===== src/rtl/wb_project_mux_pkg.sv =====
// Shared types and constants for the multi-project Wishbone mux and its register file.
package wb_project_mux_pkg;

  typedef enum logic [1:0] {
    IDLE_ST = 2'd0,
    FWD_ST  = 2'd1,
    RESP_ST = 2'd2
  } mux_state_e;

  localparam logic [1:0]  REG_CTRL     = 2'd0;
  localparam logic [1:0]  REG_EN       = 2'd1;
  localparam logic [1:0]  REG_STAT     = 2'd2;
  localparam logic [1:0]  REG_ID       = 2'd3;
  localparam logic [3:0]  CTRL_REGION  = 4'hF;
  localparam logic [31:0] ID_VALUE     = 32'h4953_4849;
  localparam logic [31:0] ERR_DATA_DEF = 32'hFFFF_FFFF;

  // Expands the four Wishbone byte selects into a 32-bit write mask.
  function automatic logic [31:0] byte_mask(input logic [3:0] sel);
    return {{8{sel[3]}}, {8{sel[2]}}, {8{sel[1]}}, {8{sel[0]}}};
  endfunction

endpackage


===== src/rtl/wb_project_mux_if.sv =====
// Host-side Wishbone bus between the user wrapper and the project mux.
interface wb_project_mux_if;
  logic        wbs_cyc_i;
  logic        wbs_stb_i;
  logic        wbs_we_i;
  logic [3:0]  wbs_sel_i;
  logic [31:0] wbs_adr_i;
  logic [31:0] wbs_dat_i;
  logic        wbs_ack_o;
  logic [31:0] wbs_dat_o;

  modport slave (
    input  wbs_cyc_i, wbs_stb_i, wbs_we_i, wbs_sel_i, wbs_adr_i, wbs_dat_i,
    output wbs_ack_o, wbs_dat_o
  );

  modport master (
    output wbs_cyc_i, wbs_stb_i, wbs_we_i, wbs_sel_i, wbs_adr_i, wbs_dat_i,
    input  wbs_ack_o, wbs_dat_o
  );
endinterface


===== src/rtl/wb_project_mux_regs.sv =====
// Control/status registers of the project mux: project select, enables, sticky timeout status.
module wb_mux_regs
  import wb_project_mux_pkg::*;
#(
  parameter int NPROJ = 4,
  parameter int SEL_W = 4
) (
  input  logic             clk,
  input  logic             rst,
  input  logic             wr_en,
  input  logic [1:0]       off,
  input  logic [31:0]      wdata,
  input  logic [3:0]       sel,
  input  logic             to_evt,
  input  logic [SEL_W-1:0] to_idx,
  output logic [SEL_W-1:0] proj_sel,
  output logic [NPROJ-1:0] proj_en,
  output logic             sticky,
  output logic [31:0]      rdata
);

  logic [SEL_W-1:0] proj_sel_r;
  logic [NPROJ-1:0] proj_en_r;
  logic             sticky_r;
  logic [3:0]       last_idx_r;
  logic [31:0]      mask_s;
  logic [31:0]      ctrl_nxt_s;
  logic [31:0]      en_nxt_s;
  logic             unused_s;

  assign mask_s     = byte_mask(sel);
  assign ctrl_nxt_s = (32'(proj_sel_r) & ~mask_s) | (wdata & mask_s);
  assign en_nxt_s   = (32'(proj_en_r) & ~mask_s) | (wdata & mask_s);
  assign unused_s   = ^{ctrl_nxt_s[31:SEL_W], en_nxt_s[31:NPROJ]};

  // Register updates; a timeout capture outranks a same-cycle W1C.
  always_ff @(posedge clk) begin
    if (rst) begin
      proj_sel_r <= {SEL_W{1'b0}};
      proj_en_r  <= {NPROJ{1'b0}};
      sticky_r   <= 1'b0;
      last_idx_r <= 4'd0;
    end else begin
      if (wr_en && (off == REG_CTRL)) proj_sel_r <= ctrl_nxt_s[SEL_W-1:0];
      if (wr_en && (off == REG_EN))   proj_en_r  <= en_nxt_s[NPROJ-1:0];
      if (to_evt) begin
        sticky_r   <= 1'b1;
        last_idx_r <= 4'(to_idx);
      end else if (wr_en && (off == REG_STAT) && sel[0] && wdata[0]) begin
        sticky_r <= 1'b0;
      end
    end
  end

  // Read mux; unimplemented bits read as zero.
  always_comb begin
    rdata = 32'd0;
    case (off)
      REG_CTRL: rdata[SEL_W-1:0] = proj_sel_r;
      REG_EN:   rdata[NPROJ-1:0] = proj_en_r;
      REG_STAT: begin
        rdata[0]    = sticky_r;
        rdata[11:8] = last_idx_r;
      end
      REG_ID:   rdata = ID_VALUE;
      default:  rdata = 32'd0;
    endcase
  end

  assign proj_sel = proj_sel_r;
  assign proj_en  = proj_en_r;
  assign sticky   = sticky_r;

endmodule


===== src/rtl/wb_project_mux.sv =====
// Shares the management Wishbone bus among NPROJ project slots, one transaction at a time,
// with an ack timeout on every forwarded access and a small control block at region 0xF.
module wb_project_mux
  import wb_project_mux_pkg::*;
#(
  parameter int          NPROJ    = 4,
  parameter int          SEL_W    = 4,
  parameter int          TIMEOUT  = 255,
  parameter logic [31:0] ERR_DATA = ERR_DATA_DEF
) (
  input  logic                  wb_clk_i,
  input  logic                  wb_rst_i,
  wb_project_mux_if.slave       wbs,
  output logic [NPROJ-1:0]      p_cyc_o,
  output logic [NPROJ-1:0]      p_stb_o,
  output logic                  p_we_o,
  output logic [3:0]            p_sel_o,
  output logic [31:0]           p_adr_o,
  output logic [31:0]           p_dat_o,
  input  logic [NPROJ-1:0]      p_ack_i,
  input  logic [NPROJ*32-1:0]   p_dat_i,
  output logic [SEL_W-1:0]      proj_sel_o,
  output logic [NPROJ-1:0]      proj_en_o,
  output logic                  irq_o
);

  localparam logic [3:0]  NPROJ_4 = 4'(NPROJ);
  localparam logic [15:0] TO_LAST = 16'(TIMEOUT - 1);

  mux_state_e       state_r, state_s;
  logic [15:0]      cnt_r, cnt_s;
  logic [31:0]      adr_r, dat_r, odat_r, resp_s, reg_rdata_s, slot_rdata_s;
  logic [3:0]       sel_r, region_s;
  logic             we_r, ack_r, lat_s, ctrl_wr_s, to_evt_s;
  logic             is_ctrl_s, is_slot_s, slot_en_s, ack_hit_s;
  logic [SEL_W-1:0] idx_r;
  logic [NPROJ-1:0] hit_r, hit_s, hit_nxt_s, fwd_r;

  assign region_s  = wbs.wbs_adr_i[23:20];
  assign is_ctrl_s = (region_s == CTRL_REGION);
  assign is_slot_s = (region_s < NPROJ_4);
  assign slot_en_s = |(hit_s & proj_en_o);
  assign ack_hit_s = |(p_ack_i & hit_r);

  // One-hot slot decode of the incoming address and read-data steering from the latched slot.
  always_comb begin
    hit_s        = {NPROJ{1'b0}};
    slot_rdata_s = 32'd0;
    for (int k = 0; k < NPROJ; k++) begin
      hit_s[k] = is_slot_s && (region_s == 4'(k));
      if (hit_r[k]) slot_rdata_s = slot_rdata_s | p_dat_i[32*k +: 32];
      else          slot_rdata_s = slot_rdata_s;
    end
  end

  wb_mux_regs #(.NPROJ(NPROJ), .SEL_W(SEL_W)) u_regs (
    .clk      (wb_clk_i),
    .rst      (wb_rst_i),
    .wr_en    (ctrl_wr_s),
    .off      (wbs.wbs_adr_i[3:2]),
    .wdata    (wbs.wbs_dat_i),
    .sel      (wbs.wbs_sel_i),
    .to_evt   (to_evt_s),
    .to_idx   (idx_r),
    .proj_sel (proj_sel_o),
    .proj_en  (proj_en_o),
    .sticky   (irq_o),
    .rdata    (reg_rdata_s)
  );

  // Next-state logic; a host abort outranks the slot ack, which outranks the timeout.
  always_comb begin
    state_s   = state_r;
    cnt_s     = cnt_r;
    resp_s    = 32'd0;
    lat_s     = 1'b0;
    ctrl_wr_s = 1'b0;
    to_evt_s  = 1'b0;
    case (state_r)
      IDLE_ST: begin
        if (wbs.wbs_cyc_i && wbs.wbs_stb_i) begin
          lat_s = 1'b1;
          cnt_s = 16'd0;
          if (is_ctrl_s) begin
            ctrl_wr_s = wbs.wbs_we_i;
            resp_s    = reg_rdata_s;
            state_s   = RESP_ST;
          end else if (slot_en_s) begin
            state_s = FWD_ST;
          end else begin
            resp_s  = ERR_DATA;
            state_s = RESP_ST;
          end
        end else begin
          state_s = IDLE_ST;
        end
      end
      FWD_ST: begin
        if (!wbs.wbs_cyc_i) begin
          state_s = IDLE_ST;
        end else if (ack_hit_s) begin
          resp_s  = slot_rdata_s;
          state_s = RESP_ST;
        end else if (cnt_r == TO_LAST) begin
          resp_s   = ERR_DATA;
          to_evt_s = 1'b1;
          state_s  = RESP_ST;
        end else begin
          cnt_s = cnt_r + 16'd1;
        end
      end
      RESP_ST: state_s = IDLE_ST;
      default: state_s = IDLE_ST;
    endcase
    if (lat_s) hit_nxt_s = hit_s;
    else       hit_nxt_s = hit_r;
  end

  // FSM state register.
  always_ff @(posedge wb_clk_i) begin
    if (wb_rst_i) state_r <= IDLE_ST;
    else          state_r <= state_s;
  end

  // Latched request, timeout counter and registered bus outputs.
  always_ff @(posedge wb_clk_i) begin
    if (wb_rst_i) begin
      cnt_r  <= 16'd0;
      adr_r  <= 32'd0;
      dat_r  <= 32'd0;
      sel_r  <= 4'd0;
      we_r   <= 1'b0;
      idx_r  <= {SEL_W{1'b0}};
      hit_r  <= {NPROJ{1'b0}};
      fwd_r  <= {NPROJ{1'b0}};
      ack_r  <= 1'b0;
      odat_r <= 32'd0;
    end else begin
      cnt_r <= cnt_s;
      if (lat_s) begin
        adr_r <= wbs.wbs_adr_i;
        dat_r <= wbs.wbs_dat_i;
        sel_r <= wbs.wbs_sel_i;
        we_r  <= wbs.wbs_we_i;
        idx_r <= SEL_W'(region_s);
        hit_r <= hit_s;
      end
      fwd_r  <= (state_s == FWD_ST) ? hit_nxt_s : {NPROJ{1'b0}};
      ack_r  <= (state_s == RESP_ST);
      odat_r <= resp_s;
    end
  end

  assign wbs.wbs_ack_o = ack_r;
  assign wbs.wbs_dat_o = odat_r;
  assign p_cyc_o       = fwd_r;
  assign p_stb_o       = fwd_r;
  assign p_we_o        = we_r;
  assign p_sel_o       = sel_r;
  assign p_adr_o       = adr_r;
  assign p_dat_o       = dat_r;

endmodule


===== src/flat_wrapper.sv =====
// flat-port wrapper written by rule: the top's interface ports become plain ports
module wb_project_mux_flat import wb_project_mux_pkg::*;
#(
  parameter int          NPROJ    = 4,
  parameter int          SEL_W    = 4,
  parameter int          TIMEOUT  = 255,
  parameter logic [31:0] ERR_DATA = ERR_DATA_DEF
)
  (wb_clk_i, wb_rst_i, p_cyc_o, p_stb_o, p_we_o, p_sel_o, p_adr_o, p_dat_o, p_ack_i, p_dat_i, proj_sel_o, proj_en_o, irq_o, wbs_wbs_cyc_i, wbs_wbs_stb_i, wbs_wbs_we_i, wbs_wbs_sel_i, wbs_wbs_adr_i, wbs_wbs_dat_i, wbs_wbs_ack_o, wbs_wbs_dat_o);
  wb_project_mux_if wbs_i ();
  input  logic wb_clk_i;
  input  logic wb_rst_i;
  output logic [NPROJ-1:0] p_cyc_o;
  output logic [NPROJ-1:0] p_stb_o;
  output logic p_we_o;
  output logic [3:0] p_sel_o;
  output logic [31:0] p_adr_o;
  output logic [31:0] p_dat_o;
  input  logic [NPROJ-1:0] p_ack_i;
  input  logic [NPROJ*32-1:0] p_dat_i;
  output logic [SEL_W-1:0] proj_sel_o;
  output logic [NPROJ-1:0] proj_en_o;
  output logic irq_o;
  input wire logic [$bits(wbs_i.wbs_cyc_i)-1:0] wbs_wbs_cyc_i;
  input wire logic [$bits(wbs_i.wbs_stb_i)-1:0] wbs_wbs_stb_i;
  input wire logic [$bits(wbs_i.wbs_we_i)-1:0] wbs_wbs_we_i;
  input wire logic [$bits(wbs_i.wbs_sel_i)-1:0] wbs_wbs_sel_i;
  input wire logic [$bits(wbs_i.wbs_adr_i)-1:0] wbs_wbs_adr_i;
  input wire logic [$bits(wbs_i.wbs_dat_i)-1:0] wbs_wbs_dat_i;
  output wire logic [$bits(wbs_i.wbs_ack_o)-1:0] wbs_wbs_ack_o;
  output wire logic [$bits(wbs_i.wbs_dat_o)-1:0] wbs_wbs_dat_o;
  assign wbs_i.wbs_cyc_i = wbs_wbs_cyc_i;
  assign wbs_i.wbs_stb_i = wbs_wbs_stb_i;
  assign wbs_i.wbs_we_i = wbs_wbs_we_i;
  assign wbs_i.wbs_sel_i = wbs_wbs_sel_i;
  assign wbs_i.wbs_adr_i = wbs_wbs_adr_i;
  assign wbs_i.wbs_dat_i = wbs_wbs_dat_i;
  assign wbs_wbs_ack_o = wbs_i.wbs_ack_o;
  assign wbs_wbs_dat_o = wbs_i.wbs_dat_o;
  wb_project_mux #(.NPROJ(NPROJ), .SEL_W(SEL_W), .TIMEOUT(TIMEOUT), .ERR_DATA(ERR_DATA)) u_core (.wb_clk_i(wb_clk_i), .wb_rst_i(wb_rst_i), .wbs(wbs_i), .p_cyc_o(p_cyc_o), .p_stb_o(p_stb_o), .p_we_o(p_we_o), .p_sel_o(p_sel_o), .p_adr_o(p_adr_o), .p_dat_o(p_dat_o), .p_ack_i(p_ack_i), .p_dat_i(p_dat_i), .proj_sel_o(proj_sel_o), .proj_en_o(proj_en_o), .irq_o(irq_o));
endmodule

===== config.mk =====
export PLATFORM = asap7
export DESIGN_NAME = wb_project_mux_flat
export DESIGN_NICKNAME = d
export VERILOG_FILES = /design/src/rtl/wb_project_mux_pkg.sv /design/src/rtl/wb_project_mux_if.sv /design/src/rtl/wb_project_mux_regs.sv /design/src/rtl/wb_project_mux.sv /design/src/flat_wrapper.sv
export SDC_FILE = /design/constraint.sdc
export NUM_CORES = 1
export LEC_CHECK = 0
export BUFFER_PORTS_ARGS = -buffer_cell BUFx4_ASAP7_75t_R
export CORE_ASPECT_RATIO = 1.4
export CORE_MARGIN = 2
export CORE_UTILIZATION = 50
export CORNER = BC
export CTS_CLUSTER_SIZE = 30
export DETAILED_ROUTE_END_ITERATION = 10
export GPL_ROUTABILITY_DRIVEN = 1
export PLACE_DENSITY_LB_ADDON = 0.15
export RECOVER_POWER = 100
export SKIP_LAST_GASP = 1
export SLEW_MARGIN = 20
export SYNTH_ARGS = -nofsm -noshare
export SYNTH_HDL_FRONTEND = slang
export SYNTH_SLANG_ARGS = --single-unit

===== constraint.sdc =====
# times in ps, capacitances in fF
create_clock -name wb_clk_i -period 286 [get_ports wb_clk_i]
set_clock_uncertainty 5 [all_clocks]
set_input_delay 14.3 -clock wb_clk_i [delete_from_list [all_inputs] [get_ports wb_clk_i]]
set_output_delay 14.3 -clock wb_clk_i [all_outputs]
set_load 0.5 [all_outputs]

==> results of run 1 <==
[worst max-delay path by stage]
stage | endpoint
floorplan | u_core.wbs.wbs_dat_o[11]
global placement | u_core.p_dat_o[15]
detailed placement | u_core.p_dat_o[15]
CTS | u_core.p_dat_o[26]
global route | u_core.p_sel_o[0]
finish | u_core.wbs.wbs_dat_o[1]
[registers in the layout, summed over array words and instances (netlist names)]
name,flops
u_core.u_regs.proj_sel,4
u_core.u_regs.sticky,1
u_core.cnt_r,16
u_core.p_cyc_o,4
u_core.p_sel_o,4
u_core.u_regs.last_idx_r,4
u_core.hit_r,4
u_core.p_we_o,1
u_core.u_regs.proj_en,4
u_core.state_r,2
u_core.p_dat_o,32
u_core.p_adr_o,32
u_core.wbs.wbs_dat_o,32
[metal layers]
metal,global-route usage (%),vias to the layer above,part of all wire (%)
M3,26.1,827,50
M2,23.3,5228,29
M4,5.47,230,13
M5,6.28,2,8.0
M1,-,3887,-
M7,0,-,0
M6,0,0,0
[worst max-delay path, stage by stage, from the launching register on]
cell	delay, ps
DFFHQNx1	50
NOR3x1	17
AND5x1	31
AND5x1	45
OA21x2	25
AND2x2	42
AO32x1	26
[synth_stat cells, types with 2 or more instances]
| master | instances | area [um^2] |
|---|---|---|
| OR3x1 | 45 | 3.94 |
| OA21x2 | 8 | 0.816 |
| AO22x1 | 65 | 8.53 |
| AOI21x1 | 3 | 0.350 |
| AND4x1 | 7 | 0.714 |
| AND3x1 | 7 | 0.612 |
| AND2x2 | 15 | 1.31 |
| BUFx2 | 48 | 3.50 |
| BUFx6f | 3 | 0.437 |
| AND5x1 | 8 | 0.933 |
| NAND2x1 | 15 | 1.31 |
| NAND3x1 | 3 | 0.481 |
| OAI21x1 | 4 | 0.467 |
| OA211x2 | 83 | 9.68 |
| AO32x1 | 8 | 0.933 |
| INVx1 | 149 | 6.52 |
| AO21x1 | 66 | 5.77 |
| DFFHQNx1 | 140 | 40.8 |
| OR5x1 | 5 | 0.583 |
| OAI22x1 | 5 | 0.729 |
| OR2x2 | 73 | 6.39 |
| NOR2x1 | 12 | 1.05 |
| BUFx3 | 7 | 0.612 |
| OR4x1 | 4 | 0.408 |
| AOI22x1 | 2 | 0.292 |
[layout make-up]
cell class | count | area (um^2)
Inverter | 149 | 6.52
Sequential cell | 140 | 40.8
Fill cell | 779 | 31.2
Clock inverter | 11 | 2.61
Clock buffer | 21 | 4.59
Multi-Input combinational cell | 445 | 46.4
Tap cell | 120 | 3.50
Timing Repair Buffer | 623 | 55.0
[stage by stage]
stage | worst slack, ps | total power (uW) | util [%] | cell area, um^2
after floorplan | 68.3 | 962 | - | 98.5
after global placement | 56.9 | 1130 | 69.0 | 132
after detailed placement | 56.3 | 1140 | 69.0 | 132
after CTS | 48.5 | 2050 | 82.2 | 157
after global routing | 21.0 | 2100 | 83.6 | 159
final | 25.5 | 2060 | 83.6 | 159
[cell families (layout without fill, tap and decap cells)]
| kind of cell | after synthesis | in the layout |
|---|---|---|
| AOI/OAI and AO/OA | 245 | 245 |
| buffers and inverters | 207 | 804 |
| and+or+nand+nor | 199 | 199 |
| DFF | 140 | 140 |
| xor gates and xnor gates | 1 | 1 |
[power groups by stage]
stage	clock (uW)	sequential, uW	combinational [uW]
global placement	0	815	318
global route	882	793	422
detailed placement	0	815	320
CTS	859	792	395
floorplan	0	813	149
finish	858	793	408
[repair_timing]
action,4_1_cts,5_1_grt
endpoints found under the setup margin,0,0
hold endpoints to repair,119,15
hold buffers,247,41
[cells in the final DEF (no fill, tap or decap), types with 2 or more instances in the layout]
cell | Yosys | routed
AND2x2 | 15 | 16
AND3x1 | 7 | 7
AND4x1 | 7 | 7
AND5x1 | 8 | 9
AO21x1 | 66 | 66
AO22x1 | 65 | 65
AO32x1 | 8 | 8
AOI21x1 | 3 | 3
AOI22x1 | 2 | 2
BUFx10 | 0 | 16
BUFx2 | 48 | 291
BUFx24 | 0 | 2
BUFx3 | 7 | 8
BUFx4 | 0 | 324
CKINVDCx6p67 | 0 | 5
DFFHQNx1 | 140 | 140
INVx1 | 149 | 149
INVx5 | 0 | 3
INVx6 | 0 | 2
NAND2x1 | 15 | 15
NAND3x1 | 3 | 3
NOR2x1 | 12 | 12
OA211x2 | 83 | 83
OA21x2 | 8 | 8
OAI21x1 | 4 | 4
OAI22x1 | 5 | 5
OR2x2 | 73 | 73
OR3x1 | 45 | 45
OR4x1 | 4 | 4
OR5x1 | 5 | 5
==> reports/qor.txt, run 1 <==
Compound-cell area share of the yosys netlist - 28.2%
Post-synthesis xor/xnor area fraction - 0.163%
Cells after synthesis - 792
Clock Power Share - 41.7%
CP startpoint kind - flop
Tot GR Track Use - 12.5%
Ant. Diodes - 0
Gpl congestion - 0.604
FMAX - 3840 MHz
M4 WL - 462 um
Num ports - 324
Worst r2r src - u_core.cnt_r[1]
Initial Util - 51.7%
Post-route DRC violation count - 0
Worst hold margin - 0.777 ps
H-tree level count - 4
TNS Setup - 0 ps
Tcrit/Tclk final - 91.1%
Sequential fraction of the synthesis area - 41.4%
Endpoints failing setup - 0
CTS Buf Count - 17
Gate power share - 19.8%
Vias in the first global route - 9332
Core area - 191 um^2
Adder-cell share of the synthesized area - 0%
Fin. max-slew vios - 0
CTS clk-pin slew, worst paths - 14 ps
Via count - 10200
Post-route ant nets - 0
Leakage power figure - 0.108 uW
Worst Hold Class - in2reg
Post-route M2 wirelength - 1050 um
TritonRoute pass-1 iters - 4
Cell area after synthesis - 98.5 um^2
Synth unique cells - 32
WL per Instance - 2.36 um
Post-CTS resize count - 0
PD cells - 12900 mW/mm^2
Crit path kind - reg2reg
CP startpoint - u_core.cnt_r[1]
Min-Delay Path Depth - 5
R2R cell count - 6
RSZ-0062 raised after global routing - no
Setup Buffers After CTS - 0
HP Start - wbs_wbs_adr_i[3]
#FFs+latches synth - 140
Syn_area_per_cell - 0.124 um^2
Port bufs - 323
Internal - 1550 uW
Placed cells - 1189
Ys async rst share - 0%
Pin count of the biggest net entering global routing - 51
Worst VDD drop - 6.01 mV
CTS root buf - BUFx4
Status - complete, no violations
Worst skew pair latency - 64 ps
Simple-Gate Fraction of Synth Area - 19.0%
Worst Path Arrival - 307 ps
Global-route wire length before repair - 5160 um
Final min period - 260 ps
Worst endpoint required time - 333 ps
1st-iter DRT viols - 240
Ratio of cells with drive above 1 in the final layout - 60.3%
Grt ovf - 0
Net Count, Synth - 997
Slew headroom - 60.2%
Die Wd - 15.9 um
Least-Margin Pin Slew - 127 ps
Synth Flop Type - DFFHQNx1
Share of power burned in registers - 38.5%
Post-Layout Cell Count - 1509
CTS Buffer Depth - 2
Final hold vios - 0
Die area - 327 um^2
Via-to-Cell Ratio - 6.74
# rows - 60
Nets@finish - 1581
Hold endpoint - u_core.wbs.wbs_dat_o[11]
Peak fanout along the critical path - 32
Psw - 508 uW
Ys Warns - 1
Chip height - 20.6 um
CP endpoint kind - flop
Worst reg-to-reg setup slack - 26 ps
CTS tree - done
WL M3 - 1770 um
DP HPWL - 2470 um
Max Cap Viol - 0
Post-Route WL - 3560 um
R2r endpoint - u_core.wbs.wbs_dat_o[1]
Area growth, synth to finish - 61.9%
Switching share of power - 24.7%
Clk sinks - 140
Largest family of logic cells by synthesized area - compound AO/OA/AOI/OAI gates
No activity file was read; power rests on OpenSTA's default activity.
==> run 2, diff against run 1 <==
CTS_BUF_LIST = BUFx16f_ASAP7_75t_R   (was not set)
==> run 2 against run 1 <==
  * Critical path depth stayed put
  * Utilization is 5.1 points lower
  * Critical endpoint is now u_core.cnt_r[11]
  * Sequential share of layout area is 1.7 points higher
  * Combinational power is 11% lower
  * Worst hold slack worse by 1.6 ps
  * Critical path type unchanged
  * Largest power group unchanged
  * The flow now finishes with violations (negative hold slack)
  * Largest cell class is now multi-input gates
==> reports/qor.txt, run 2 (synthesized netlist as in run 1, its figures left out) <==
Status - finished, violations left (was complete, no violations)
CTS tree - done (unchanged)
Tcrit/Tclk final - 88.4% (was 91.1%)
Most common cell after layout, fill and taps aside - BUFx4 (unchanged)
Post-route ant nets - 0 (unchanged)
CP startpoint - u_core.cnt_r[1] (unchanged)
CP endpoint kind - flop (unchanged)
Worst Path Arrival - 289 ps (was 307 ps)
Fin util - 78.5% (was 83.6%)
Worst Hold Class - in2reg (unchanged)
Clk sinks - 140 (unchanged)
Num ports - 324 (unchanged)
Placed cells - 1189 (unchanged)
DP Worst Slack - 56.3 ps (unchanged)
Most frequent cells in the layout - BUFx4, INVx1, DFFHQNx1, BUFx2, OA211x2 (was BUFx4, BUFx2, INVx1, DFFHQNx1, OA211x2)
Slowest cell on the critical path - DFFHQNx1 (unchanged)
Hold endpoint - u_core.p_dat_o[28] (was u_core.wbs.wbs_dat_o[11])
TritonRoute pass-1 iters - 4 (unchanged)
PD cells - 14700 mW/mm^2 (was 12900 mW/mm^2)
Switching share of power - 24.1% (was 24.7%)
Gpl congestion - 0.604 (unchanged)
HP Start - wbs_wbs_dat_i[28] (was wbs_wbs_adr_i[3])
Max stage delay on crit path - 49 ps (was 50 ps)
CTS clk-pin slew, worst paths - 11 ps (was 14 ps)
Vias in the first global route - 8647 (was 9332)
DP HPWL - 2470 um (unchanged)
Global-route wire length before repair - 4840 um (was 5160 um)
R2R cell count - 6 (unchanged)
Grt ovf - 0 (unchanged)
Max Cap Viol - 0 (unchanged)
FMAX - 3950 MHz (was 3840 MHz)
Crit path kind - reg2reg (unchanged)
M4 WL - 459 um (was 462 um)
Tot GR Track Use - 11.8% (was 12.5%)
Least-Margin Pin Slew - 120 ps (was 127 ps)
TNS Setup - 0 ps (unchanged)
Post-CTS resize count - 0 (unchanged)
Area after DPL - 132 um^2 (unchanged)
Clock Power Share - 47.6% (was 41.7%)
Port bufs - 323 (unchanged)
Pin count of the biggest net entering global routing - 51 (unchanged)
Worst setup margin - 33.1 ps (was 25.5 ps)
Internal - 1680 uW (was 1550 uW)
CTS Buf Count - 17 (unchanged)
Worst r2r src - u_core.cnt_r[1] (unchanged)
Share of power burned in registers - 36.0% (was 38.5%)
Die Wd - 15.9 um (unchanged)
Violated checks - negative hold slack
Min-Delay Path Depth - 3 (was 5)
Slew headroom - 62.6% (was 60.2%)
Die area - 327 um^2 (unchanged)
CP startpoint kind - flop (unchanged)
CTS Buffer Depth - 2 (unchanged)
Gate power share - 16.4% (was 19.8%)
Crit-path most repeated cell - AND5x1 (unchanged)
Endpoints failing setup - 0 (unchanged)
Chip height - 20.6 um (unchanged)
H-tree level count - 4 (unchanged)
# rows - 60 (unchanged)
Post-Layout Cell Count - 1354 (was 1509)
1st-iter DRT viols - 231 (was 240)
Nets@finish - 1426 (was 1581)
Post-Route WL - 3280 um (was 3560 um)
Area growth, synth to finish - 52.0% (was 61.9%)
Post-route DRC violation count - 0 (unchanged)
Worst VDD drop - 7.61 mV (was 6.01 mV)
Core area - 191 um^2 (unchanged)
Design area - 150 um^2 (was 159 um^2)
Leakage power figure - 0.101 uW (was 0.108 uW)
Final hold vios - 4 (was 0)
Initial Util - 51.7% (unchanged)
Final min period - 253 ps (was 260 ps)
Worst skew pair latency - 50 ps (was 64 ps)
R2r endpoint - u_core.cnt_r[11] (was u_core.wbs.wbs_dat_o[1])
Worst endpoint required time - 323 ps (was 333 ps)
Post-route M2 wirelength - 984 um (was 1050 um)
Worst hold margin - -0.827 ps (was 0.777 ps)
WL per Instance - 2.42 um (was 2.36 um)
Worst reg-to-reg setup slack - 33 ps (was 26 ps)
CTS root buf - BUFx16f (was BUFx4)
RSZ-0062 raised after global routing - no (unchanged)
CP cell instances - NOR3x1 > AND5x1 > AND5x1 > NOR3x1 > AND5x1 > AO21x1 (was NOR3x1 > AND5x1 > AND5x1 > OA21x2 > AND2x2 > AO32x1)
Peak fanout along the critical path - 19 (was 32)
Fin. max-slew vios - 0 (unchanged)
Via count - 9354 (was 10200)
Ratio of cells with drive above 1 in the final layout - 55.3% (was 60.3%)
WL M3 - 1580 um (was 1770 um)
Via-to-Cell Ratio - 6.91 (was 6.74)
Psw - 532 uW (was 508 uW)
Ant. Diodes - 0 (unchanged)
run 2: stage by stage:
stage	total power, uW	hold slack (ps)
final	2210	-0.827
after global routing	2250	0.181
after CTS	2210	0.0780
after detailed placement	1140	27.8
after global placement	1130	27.6
after floorplan	962	5.40
run 2: worst max-delay path by stage:
stage / to / slack [ps] / cells after the start
2_1_floorplan: u_core.wbs.wbs_dat_o[11] / 68 / 7
3_3_place_gp: u_core.p_dat_o[15] / 57 / 5
3_5_place_dp: u_core.p_dat_o[15] / 56 / 5
4_1_cts: u_core.wbs.wbs_dat_o[9] / 54 / 6
5_1_grt: u_core.cnt_r[11] / 29 / 6
6_report: u_core.cnt_r[11] / 33 / 6
run 2: cell type report:
cell class | instances | area [um^2]
inverter | 149 | 6.52
sequential | 140 | 40.8
fill | 881 | 41.0
clock buffer | 19 | 6.09
multi-input combinational | 445 | 46.3
tap | 120 | 3.50
clock inverter | 13 | 2.73
timing repair buffer | 468 | 43.7
run 2: repair_timing:
| item | CTS | global route |
|---|---|---|
| hold buffers | 130 | 3 |
| setup buffers | 0 | 0 |
| hold endpoints to repair | 83 | 3 |
run 2: power groups by stage:
stage	combinational [uW]	sequential, uW	clock, uW
2_1_floorplan	149	813	0
3_3_place_gp	318	815	0
3_5_place_dp	320	815	0
4_1_cts	361	796	1050
5_1_grt	377	795	1070
6_report	363	795	1050
run 2: per-layer routing:
metal	part of all wire, %	track usage, %	vias up
M7	0	0	-
M6	0	0	0
M5	7.8	5.52	0
M4	14	5.82	225
M3	48	24.2	755
M2	30	22.0	4797
M1	-	-	3577
run 2: worst max-delay path: cells and delay by family (launching register included):
family           cells  cell delay, ps
AO/OA/AOI/OAI        1              16
flip-flops           1              49
AND/OR/NAND/NOR      5             170
==> run 3, diff against run 2 <==
==> constraint.sdc (replaced) <==
# times in ps, capacitances in fF
create_clock -name wb_clk_i -period 286 [get_ports wb_clk_i]
set_clock_uncertainty 5 [all_clocks]
set_input_delay 42.9 -clock wb_clk_i [delete_from_list [all_inputs] [get_ports wb_clk_i]]
set_output_delay 42.9 -clock wb_clk_i [all_outputs]
set_load 0.5 [all_outputs]
==> run 3 against run 2 <==
  * The flow now finishes without violations
  * First-iteration DRC count down 14%
  * Global-route usage down 0.73 points
  * Sequential power about the same
  * Clock-buffer cell count up 1
  * Combinational power down 12%
  * Critical path type unchanged
==> reports/qor.txt, run 3 (synthesized netlist as in run 1, its figures left out) <==
Worst Hold Class - in2reg (unchanged)
CP startpoint kind - flop (unchanged)
Ant. Diodes - 0 (unchanged)
Gpl congestion - 0.611 (was 0.604)
RSZ-0062 raised after global routing - no (unchanged)
Tot GR Track Use - 11.0% (was 11.8%)
Core area - 191 um^2 (unchanged)
Status - complete, no violations (was finished, violations left)
WL per Instance - 2.53 um (was 2.42 um)
DP HPWL - 2460 um (was 2470 um)
Final Total Pwr - 2140 uW (was 2210 uW)
Post-route M2 wirelength - 955 um (was 984 um)
Post-route DRC violation count - 0 (unchanged)
Worst skew pair latency - 49 ps (was 50 ps)
Final hold vios - 0 (was 4)
Nets@finish - 1291 (was 1426)
Worst Path Arrival - 282 ps (was 289 ps)
Post-CTS resize count - 0 (unchanged)
Final min period - 255 ps (was 253 ps)
Global-route wire length before repair - 4500 um (was 4840 um)
1st-iter DRT viols - 199 (was 231)
Slew headroom - 53.2% (was 62.6%)
TNS Setup - 0 ps (unchanged)
Leakage power figure - 0.0946 uW (was 0.101 uW)
Die Wd - 15.9 um (unchanged)
Pin count of the biggest net entering global routing - 67 (was 51)
Initial Util - 51.7% (unchanged)
Ratio of cells with drive above 1 in the final layout - 49.6% (was 55.3%)
FMAX - 3920 MHz (was 3950 MHz)
Chip height - 20.6 um (unchanged)
CTS tree - done (unchanged)
Tcrit/Tclk final - 89.2% (was 88.4%)
Via-to-Cell Ratio - 7.00 (was 6.91)
Most common cell after layout, fill and taps aside - BUFx4 (unchanged)
CTS clk-pin slew, worst paths - 10 ps (was 11 ps)
Fin. max-slew vios - 0 (unchanged)
Max Cap Viol - 0 (unchanged)
Post-route ant nets - 0 (unchanged)
Fin util - 72.6% (was 78.5%)
# rows - 60 (unchanged)
Setup Buffers After CTS - 0 (unchanged)
CTS root buf - BUFx16f (unchanged)
M4 WL - 431 um (was 459 um)
Worst endpoint required time - 312 ps (was 323 ps)
Most frequent cells in the layout - BUFx4, INVx1, DFFHQNx1, OA211x2, OR2x2 (was BUFx4, INVx1, DFFHQNx1, BUFx2, OA211x2)
Port bufs - 323 (unchanged)
Num ports - 324 (unchanged)
Least-Margin Pin Slew - 150 ps (was 120 ps)
Area growth, synth to finish - 40.6% (was 52.0%)
Worst VDD drop - 6.62 mV (was 7.61 mV)
Crit path kind - reg2reg (unchanged)
CP endpoint kind - flop (unchanged)
Post-Route WL - 3080 um (was 3280 um)
WL M3 - 1370 um (was 1580 um)
PD cells - 15400 mW/mm^2 (was 14700 mW/mm^2)
Clk sinks - 140 (unchanged)
Via count - 8530 (was 9354)
CTS Buffer Depth - 2 (unchanged)
Vias in the first global route - 7914 (was 8647)
Peak fanout along the critical path - 32 (was 19)
TritonRoute pass-1 iters - 4 (unchanged)
Worst hold margin - 5.22 ps (was -0.827 ps)
H-tree level count - 4 (unchanged)
Grt ovf - 0 (unchanged)
Hold_buf cts - 0 (was 130)
CTS Buf Count - 17 (unchanged)
Die area - 327 um^2 (unchanged)
Endpoints failing setup - 0 (unchanged)
-- run 3: per-layer routing --
| metal | vias to the layer above | global-route usage [%] | share of wire [%] |
|---|---|---|---|
| M1 | 3307 | - | - |
| M2 | 4323 | 20.5 | 31 |
| M3 | 665 | 21.1 | 44 |
| M4 | 233 | 6.09 | 14 |
| M5 | 2 | 6.84 | 11 |
| M6 | 0 | 0 | 0 |
| M7 | - | 0 | 0 |
-- run 3: path summary, 6_finish.rpt --
kind	startpoint	endpoint	slack [ps]	depth (start not counted)
setup / recovery	u_core.cnt_r[1]	u_core.wbs.wbs_dat_o[9]	31	6
hold / removal	wb_rst_i	u_core.u_regs.sticky	5	2
setup reg to reg	u_core.cnt_r[1]	u_core.wbs.wbs_dat_o[9]	31	6
hold reg to reg	u_core.hit_r[0]	u_core.hit_r[0]	33	1
-- run 3: worst max-delay path, stage by stage, from the launching register on --
cell      delay [ps]
DFFHQNx1          49
NOR3x1            18
AND5x1            31
AND5x1            41
OA21x2            23
AND2x2            44
AO32x1            26
-- run 3: stage by stage --
| stage | instances | worst slack (ps) | instance area [um^2] |
|---|---|---|---|
| detailed placement | 1187 | 35.7 | 131 |
| global placement | 1187 | 39.0 | 131 |
| floorplan | 792 | 68.3 | 98.5 |
| CTS | 1219 | 44.0 | 139 |
| global route | 1219 | 25.3 | 139 |
| finish | 1219 | 30.9 | 139 |
-- run 3: where the power goes --
part / switching, uW / internal [uW]
Sequential: 10.9 / 785
Combinational: 102 / 216
Clock: 365 / 660
Total: 478 / 1660
-- run 3: cell type report --
type / count / area (um^2)
inverters: 149 / 6.52
clock buffers: 20 / 6.42
clock inverters: 12 / 1.17
well taps: 120 / 3.50
multi-input cells: 445 / 46.3
repair buffers: 333 / 33.8
fillers: 1055 / 52.2
flip-flops and latches: 140 / 40.8
